--- src/rtl/key_debounce_sync.sv ---
// Push-button front end: two-flop synchroniser, bidirectional debounce FSM,
// and registered press / release / long-press event outputs (key is active-low).
module key_debounce_sync #(
  parameter int unsigned DEBOUNCE_CYCLES = 1000,
  parameter int unsigned LONG_CYCLES     = 50000,
  parameter int unsigned CNT_W           = 16
) (
  input  logic clk,
  input  logic rst_n,
  input  logic key_raw,
  output logic key_out,
  output logic press_pulse,
  output logic release_pulse,
  output logic long_pulse,
  output logic long_held
);

  typedef enum logic [1:0] {
    IDLE         = 2'd0,
    PRESS_WAIT   = 2'd1,
    PRESSED      = 2'd2,
    RELEASE_WAIT = 2'd3
  } state_t;

  localparam logic [CNT_W-1:0] DB_LAST   = CNT_W'(DEBOUNCE_CYCLES - 1);
  localparam logic [CNT_W-1:0] LONG_MAX  = CNT_W'(LONG_CYCLES);
  localparam logic [CNT_W-1:0] LONG_LAST = CNT_W'(LONG_CYCLES - 1);
  localparam logic [CNT_W-1:0] CNT_ONE   = CNT_W'(1);
  localparam logic [CNT_W-1:0] CNT_ZERO  = '0;

  state_t           state_q, state_d;
  logic [CNT_W-1:0] dcnt_q, dcnt_d;
  logic [CNT_W-1:0] lcnt_q, lcnt_d;
  logic             sync1_q, sync1_d;
  logic             sync2_q, sync2_d;
  logic             key_out_q, key_out_d;
  logic             press_q, press_d;
  logic             release_q, release_d;
  logic             long_q, long_d;
  logic             held_q, held_d;

  // Long-press counter step: saturating increment and the one-time fire condition.
  logic [CNT_W-1:0] lcnt_inc_c;
  logic             long_fire_c;

  always_comb begin
    lcnt_inc_c  = (lcnt_q < LONG_MAX) ? (lcnt_q + CNT_ONE) : lcnt_q;
    long_fire_c = (lcnt_q == LONG_LAST);
  end

  // Next-state, counters and registered-output values.
  always_comb begin
    sync1_d   = key_raw;
    sync2_d   = sync1_q;
    state_d   = state_q;
    dcnt_d    = dcnt_q;
    lcnt_d    = lcnt_q;
    key_out_d = key_out_q;
    press_d   = 1'b0;
    release_d = 1'b0;
    long_d    = 1'b0;
    held_d    = held_q;

    case (state_q)
      IDLE: begin
        if (!sync2_q) begin
          state_d = PRESS_WAIT;
          dcnt_d  = CNT_ONE;
        end else begin
          dcnt_d  = CNT_ZERO;
        end
      end

      PRESS_WAIT: begin
        if (sync2_q) begin
          state_d = IDLE;
          dcnt_d  = CNT_ZERO;
        end else if (dcnt_q == DB_LAST) begin
          state_d   = PRESSED;
          key_out_d = 1'b0;
          press_d   = 1'b1;
          dcnt_d    = CNT_ZERO;
          lcnt_d    = CNT_ZERO;
        end else begin
          dcnt_d = dcnt_q + CNT_ONE;
        end
      end

      PRESSED: begin
        lcnt_d = lcnt_inc_c;
        if (long_fire_c) begin
          long_d = 1'b1;
          held_d = 1'b1;
        end
        if (sync2_q) begin
          state_d = RELEASE_WAIT;
          dcnt_d  = CNT_ONE;
        end
      end

      RELEASE_WAIT: begin
        if (sync2_q && (dcnt_q == DB_LAST)) begin
          // An accepted release takes priority over a long-press due on this edge.
          state_d   = IDLE;
          key_out_d = 1'b1;
          release_d = 1'b1;
          held_d    = 1'b0;
          lcnt_d    = CNT_ZERO;
          dcnt_d    = CNT_ZERO;
        end else begin
          lcnt_d = lcnt_inc_c;
          if (long_fire_c) begin
            long_d = 1'b1;
            held_d = 1'b1;
          end
          if (!sync2_q) begin
            state_d = PRESSED;
            dcnt_d  = CNT_ZERO;
          end else begin
            dcnt_d = dcnt_q + CNT_ONE;
          end
        end
      end

      default: begin
        state_d = IDLE;
        dcnt_d  = CNT_ZERO;
      end
    endcase
  end

  // All state, including the synchroniser, resets asynchronously.
  always_ff @(posedge clk or negedge rst_n) begin
    if (!rst_n) begin
      state_q   <= IDLE;
      dcnt_q    <= CNT_ZERO;
      lcnt_q    <= CNT_ZERO;
      sync1_q   <= 1'b1;
      sync2_q   <= 1'b1;
      key_out_q <= 1'b1;
      press_q   <= 1'b0;
      release_q <= 1'b0;
      long_q    <= 1'b0;
      held_q    <= 1'b0;
    end else begin
      state_q   <= state_d;
      dcnt_q    <= dcnt_d;
      lcnt_q    <= lcnt_d;
      sync1_q   <= sync1_d;
      sync2_q   <= sync2_d;
      key_out_q <= key_out_d;
      press_q   <= press_d;
      release_q <= release_d;
      long_q    <= long_d;
      held_q    <= held_d;
    end
  end

  assign key_out       = key_out_q;
  assign press_pulse   = press_q;
  assign release_pulse = release_q;
  assign long_pulse    = long_q;
  assign long_held     = held_q;

endmodule

--- config.mk ---
export PLATFORM = ihp-sg13g2
export DESIGN_NAME = key_debounce_sync
export DESIGN_NICKNAME = d
export VERILOG_FILES = /design/src/rtl/key_debounce_sync.sv
export SDC_FILE = /design/constraint.sdc
export NUM_CORES = 1
export LEC_CHECK = 0
export BUFFER_PORTS_ARGS = -buffer_cell sg13g2_buf_1
export CORE_MARGIN = 20
export CORE_UTILIZATION = 55
export CTS_BUF_LIST = sg13g2_buf_8
export CTS_CLUSTER_SIZE = 7
export DETAILED_ROUTE_END_ITERATION = 16
export GPL_TIMING_DRIVEN = 0
export PLACE_DENSITY_LB_ADDON = 0.1
export SLEW_MARGIN = 30
export SYNTH_ARGS = -nofsm -noshare
export SYNTH_HDL_FRONTEND = slang
export SYNTH_SLANG_ARGS = --single-unit
--- constraint.sdc ---
create_clock -name clk -period 1.6 [get_ports clk]
set_clock_uncertainty 0.05 [all_clocks]
set_input_delay 0.48 -clock clk [delete_from_list [all_inputs] [get_ports clk]]
set_output_delay 0.48 -clock clk [all_outputs]
set_load 0.05 [all_outputs]
==> flow_summary_export.csv, run 1 <==
group,metric,value,unit
global_route,grt_pass1_vias,1774,
yosys,syn_area,3950,um2
flow_run,cap_violations,0,
worst_setup_path,crit_chain,"nor4_2 > nand4_1 > buf_2 > a221oi_1 > buf_4 > buf_8 > buf_4 > nand3_1 > a21oi_1",
floorplanning,die_area,15600,um2
yosys,yosys.area.top_type,"dfrbpq_1",
route,dr_wl_metal4,189,um
finish,fin_nets,279,
route,vias,1753,
timing,timing_worst_slew_pin_value,0.335,ns
floorplanning,initial_utilization,0.590,
global_route,grt_antenna_before_repair,0,
route,wl_metal3,2890,um
route,viasPerCell,6.24,
worst_setup_path,slowest_stage,"dfrbpq_1",
global_route,grt_max_degree,9,
clock_network,insertion_delay,0.17,ns
global_route,grt_pass1_wl,10000,um
clock_network,clk_pin_slew,0.03,ns
status,status,"completed",
worst_setup_path,endpoint_kind,"register",
timing,period_needed,1.49,ns
worst_setup_path,worstPathRequired,1.59,ns
worst_setup_path,critPathMaxStageDelay,0.21,ns
route,first_pass_iters,4,
finish,drive_gt1_frac,0.0819,
worst_setup_path,crit_top_cell,"buf_4",
power_and_ir_drop,power.leakage,0.166,uW
clock_network,h-tree-depth,3,
timing,maxSlewHeadroom,0.866,
global_route,grt_usage,0.0569,
timing,fin_tns_setup,0,ns
yosys,yosys-top-cells-area,"dfrbpq_1 51%, xor2_1 4.8%, a21oi_1 4.6%",
clock_network,ctsHoldBuffers,0,
yosys,ys_ff_latch,41,
route,drcViolationCount,0,
route,highest_layer,"Metal4",
route,ant_nets,0,
global_route,grt_overflow,0,
timing,finalCritPeriodShare,0.933,
placement,dpl_worst_slack,-0.164,ns
yosys,synth_top_flop_cell,"dfrbpq_1",
floorplanning,ios,8,
floorplanning,n_tap_cell,0,
floorplanning,die_x,125,um
finish,fillers,328,
timing,maxSlewViolCount,0,
finish,syn2layout_area_growth,11.4,%
route,post_drt_wl_per_cell,21.4,um
route,wl_metal2,2940,um
timing,rsz0062_at_grt,"false",
worst_setup_path,path_class,"reg2reg",
power_and_ir_drop,powerDensity,483,nW/um2
clock_network,clock_path_buffers,2,
yosys,syn_area_per_cell,16.4,um2
placement,gp_congestion,0.465,
worst_setup_path,cp_max_fo,8,
floorplanning,rows,21,
min_path,hold_path_class,"reg2reg",
timing,setup_viol,0,
yosys,yosysSeqAreaShare,0.508,
yosys,ys_types,28,
floorplanning,core,6710,um2
yosys,synth_most_common_cell,"dfrbpq_1",
clock_network,clock_sinks,41,
yosys,synth_top_area_frac,0.508,
timing,setup_ws,0.107,ns
route,routed_wl,6020,um
power_and_ir_drop,vdd_drop_max,0.00588,V
placement,hpwl,4490,um
floorplanning,die_y,125,um
timing,max_freq,0.670,GHz
yosys,synth.top_cells.by_count,"41 x dfrbpq_1, 23 x inv_1, 23 x nor2_1, 20 x a21oi_1, 20 x nand3_1",
worst_setup_path,crit_arrival,1.48,ns
finish,antennaDiodeCount,0,
route,drt_iter0_markers,70,
timing,hold_viol_final,0,
yosys,syn_inst,241,
yosys,syn_nets,244,
clock_network,cts_buffers,9,
worst_setup_path,crit_path_start_kind,"register",
timing,drv_fanout,0,
clock_network,cts_tree,"done",
clock_network,cts-root-buf,"buf_8",
yosys,yosys_warnings,1,
placement,io_buffers,7,
-- power breakdown --
part	switching (uW)	internal, uW	total [uW]
logic	24.1	10.0	34.2
clock network	271	426	697
registers	4.16	1390	1400
-- final cells by class --
type,instances,area (um2),share of cell area
Sequential cell,41,2010,0.457
Buffer,9,107,0.0243
Timing Repair Buffer,24,191,0.0433
Multi-Input combinational cell,168,1720,0.390
Clock buffer,9,212,0.0482
Clock inverter,7,38.1,0.00865
Inverter,23,125,0.0284
-- metal layers --
layer   track usage  vias to the layer above
Metal1            -                      939
Metal2        0.133                      780
Metal3       0.0981                       34
Metal4            0                        0
Metal5            0                        -
-- what timing repair did --
item | 4_1_cts | 5_1_grt
resized for setup | 0 | 8
pin swaps | 1 | 1
setup endpoints to repair | 10 | 11
setup buffers | 2 | 3
endpoints found under the hold margin | 0 | 0
-- cells by family (layout without fill, tap and decap cells) --
family | count (synthesis) | count (layout) | share of synthesized area
simple gates | 109 | 109 | 0.262
flops | 41 | 41 | 0.508
xor+xnor | 16 | 16 | 0.0587
buf+inv | 32 | 72 | 0.0587
compound gates | 43 | 43 | 0.112
-- flip-flops by register name, indices dropped and copies added (netlist names) --
register / count
state_q: 2
sync2_q: 1
long_held: 1
sync1_q: 1
key_out: 1
release_pulse: 1
long_pulse: 1
lcnt_q: 16
press_pulse: 1
dcnt_q: 16
-- worst paths after layout --
path	end	start	slack, ns	cells after the start
max	lcnt_q[8]$_DFFE_PN0P_	dcnt_q[15]$_DFFE_PN0P_	0.11	9
min	sync2_q$_DFF_PN1_	sync1_q$_DFF_PN1_	0.14	0
max reg2reg	lcnt_q[8]$_DFFE_PN0P_	dcnt_q[15]$_DFFE_PN0P_	0.11	9
min reg2reg	sync2_q$_DFF_PN1_	sync1_q$_DFF_PN1_	0.14	0
max in group asynchronous	long_held$_DFFE_PN0P_	rst_n	0.44	4
min in group asynchronous	key_out$_DFFE_PN1P_	rst_n	0.61	2
-- critical path, delay by kind of cell (launching register included) --
| family | cells | cell delay [ns] |
|---|---|---|
| buf+inv | 4 | 0.46 |
| simple gates | 3 | 0.40 |
| compound gates | 2 | 0.25 |
| flops | 1 | 0.21 |
-- metrics by stage --
step	utilization	instance area (um2)	hold WS [ns]	power, uW	cells
global route	0.657	4400	0.151	2190	281
floorplan	-	3950	0.134	1420	241
global placement	0.597	4000	0.134	1440	248
detailed placement	0.610	4090	0.136	1440	260
CTS	0.650	4360	0.144	2150	278
finish	0.657	4400	0.143	2130	281
-- layout by cell type, fill, tap and decap left out --
master and instances:
and4_1 4, nor4_1 8, and2_1 11, xor2_1 13, nand4_1 7, nand2b_1 2
or3_1 1, a21o_1 13, xnor2_1 3, nor2_1 22, buf_8 11, nand3b_1 2
o21ai_1 8, inv_1 30, buf_1 26, nand3_1 20, dfrbpq_2 3, and4_2 1
buf_4 3, nor2_2 1, nor4_2 2, nand2_1 15, dfrbpq_1 38, buf_2 2
and3_1 5, or4_1 1, nor3_1 7, a221oi_1 1, a22oi_1 1, a21oi_1 20
(Power assumes the default switching activity.)
==> run 2: changes to the inputs <==
--- a/config.mk
+++ b/config.mk
@@ -6,9 +6,9 @@
 export NUM_CORES = 1
 export LEC_CHECK = 0
 export BUFFER_PORTS_ARGS = -buffer_cell sg13g2_buf_1
+export CAP_MARGIN = 20
 export CORE_MARGIN = 20
 export CORE_UTILIZATION = 55
-export CTS_BUF_LIST = sg13g2_buf_8
 export CTS_CLUSTER_SIZE = 7
 export DETAILED_ROUTE_END_ITERATION = 16
 export GPL_TIMING_DRIVEN = 0
==> flow_summary_export.csv, run 2 (synthesis results as in run 1) <==
group,metric,value,unit
clock_network,h-tree-depth,3,
worst_setup_path,worstPathRequired,1.65,ns
power_and_ir_drop,p_comb_frac,0.018,
route,vias,1732,
power_and_ir_drop,powerDensity,435,nW/um2
worst_setup_path,slowest_stage,"dfrbpq_2",
floorplanning,initial_utilization,0.590,
power_and_ir_drop,vdd_drop_max,0.00393,V
clock_network,clock_sinks,41,
power_and_ir_drop,clockPowerShare,0.242,
clock_network,clock_path_buffers,2,
finish,fin_nets,279,
placement,dpl_worst_slack,-0.164,ns
clock_network,cts_tree,"done",
route,post_drt_wl_per_cell,21.4,um
worst_setup_path,crit_chain,"nor4_2 > nand4_1 > buf_2 > a221oi_1 > buf_4 > buf_8 > buf_2 > nand3_1 > a21oi_1",
power_and_ir_drop,p_total,1880,uW
timing,period_needed,1.51,ns
power_and_ir_drop,seqPwrFrac,0.740,
timing,maxSlewViolCount,0,
clock_network,cts_buffers,9,
finish,antennaDiodeCount,0,
power_and_ir_drop,swShare,0.140,
global_route,grt_pass1_wl,10000,um
timing,holdWs,0.147,ns
route,drt_iter0_markers,84,
worst_setup_path,crit_path_start_kind,"register",
power_and_ir_drop,switchingPower,264,uW
floorplanning,ios,8,
route,drcViolationCount,0,
global_route,grt_overflow,0,
placement,placed_cells,260,
route,wl_metal2,3030,um
clock_network,ctsHoldBuffers,0,
finish,final_cell_mix,"33 x dfrbpq_1, 30 x inv_1, 26 x buf_1",
global_route,grt_antenna_before_repair,0,
clock_network,cts-root-buf,"buf_4",
global_route,grt_usage,0.0568,
clock_network,insertion_delay,0.23,ns
clock_network,clk_pin_slew,0.04,ns
finish,final_cells,281,
min_path,hold_path_class,"reg2reg",
finish,syn2layout_area_growth,9.41,%
timing,drv_fanout,0,
floorplanning,die_area,15600,um2
timing,finalCritPeriodShare,0.942,
finish,drive_gt1_frac,0.0996,
placement,io_buffers,7,
flow_run,cap_violations,0,
placement,gp_congestion,0.465,
worst_setup_path,path_class,"reg2reg",
power_and_ir_drop,power.leakage,0.167,uW
route,first_pass_iters,4,
finish,reg_top3,"dcnt_q: 16 flops, lcnt_q: 16 flops, state_q: 2 flops",
finish,utilization,0.645,
worst_setup_path,cp_max_fo,8,
timing,max_freq,0.664,GHz
floorplanning,die_x,125,um
floorplanning,core,6710,um2
finish,fillers,340,
global_route,grt_max_degree,9,
placement,hpwl,4490,um
timing,hold_viol_final,0,
route,dr_wl_metal4,113,um
global_route,grt_pass1_vias,1772,
finish,final_common_cell,"dfrbpq_1",
worst_setup_path,endpoint_kind,"register",
floorplanning,die_y,125,um
route,routed_wl,6030,um
timing,maxSlewHeadroom,0.870,
route,ant_nets,0,
timing,setup_ws,0.0931,ns
floorplanning,rows,21,
route,wl_metal3,2880,um
floorplanning,n_tap_cell,0,
worst_setup_path,critPathMaxStageDelay,0.21,ns
timing,setup_viol,0,
timing,timing_worst_slew_pin_value,0.325,ns
status,status,"completed",
power_and_ir_drop,p_int,1620,uW
worst_setup_path,crit_arrival,1.56,ns
worst_setup_path,crit_top_cell,"buf_2",
route,viasPerCell,6.16,
[run 2: changes by cell type in the layout (fill, tap and decap cells not counted)]
cell | previous run | this run
dfrbpq_2 | 3 | 8
dfrbpq_1 | 38 | 33
buf_8 | 11 | 2
buf_4 | 3 | 11
buf_2 | 2 | 3
[run 2: worst max-delay path: cells and delay by family, from the launching register on]
family,cells,cell delay [ns]
AOI/OAI and AO/OA,2,0.25
buffers and inverters,4,0.47
DFF,1,0.21
and+or+nand+nor,3,0.41
[run 2: final cells by class]
cell class	instances	area (um2)	area share
clock buffers	9	131	0.0302
multi-input cells	168	1720	0.397
clock inverters	7	38.1	0.00881
flip-flops and latches	41	2020	0.468
plain buffers	9	107	0.0247
repair buffers	24	185	0.0428
inverters	23	125	0.0289
[run 2: final timing paths]
check                                       start                     to  slack, ns  depth (start not counted)
max in group asynchronous                   rst_n  long_held$_DFFE_PN0P_       0.50                          4
max reg2reg                dcnt_q[12]$_DFFE_PN0P_  lcnt_q[8]$_DFFE_PN0P_       0.09                          9
max                        dcnt_q[12]$_DFFE_PN0P_  lcnt_q[8]$_DFFE_PN0P_       0.09                          9
min in group asynchronous                   rst_n    key_out$_DFFE_PN1P_       0.54                          2
min reg2reg                     sync1_q$_DFF_PN1_      sync2_q$_DFF_PN1_       0.15                          0
min                             sync1_q$_DFF_PN1_      sync2_q$_DFF_PN1_       0.15                          0
[run 2: routing by layer]
layer | vias to the layer above | track usage | share of wire
Metal2 | 769 | 0.133 | 0.50
Metal1 | 940 | - | -
Metal4 | 0 | 0 | 0.019
Metal5 | - | 0 | 0
Metal3 | 23 | 0.0983 | 0.48
[run 2: through the flow]
step	TNS, ns	cell area (um2)
6_report	0	4330
5_1_grt	-0.000306	4330
4_1_cts	0	4280
3_5_place_dp	-1.49	4090
3_3_place_gp	-6.25	4000
2_1_floorplan	0	3950
[run 2: power groups by stage]
stage                     logic [uW]  registers (uW)  clock network (uW)
after floorplan                 13.5            1410                   0
after global placement          29.6            1410                   0
after detailed placement        34.8            1410                   0
after CTS                       35.0            1390                 473
after global routing            39.5            1390                 511
final                           34.4            1390                 455
[run 2: repair_timing]
action | CTS | global route
pin swaps | 1 | 0
setup buffers | 2 | 3
gates resized for setup | 1 | 11
setup endpoints to repair | 10 | 11
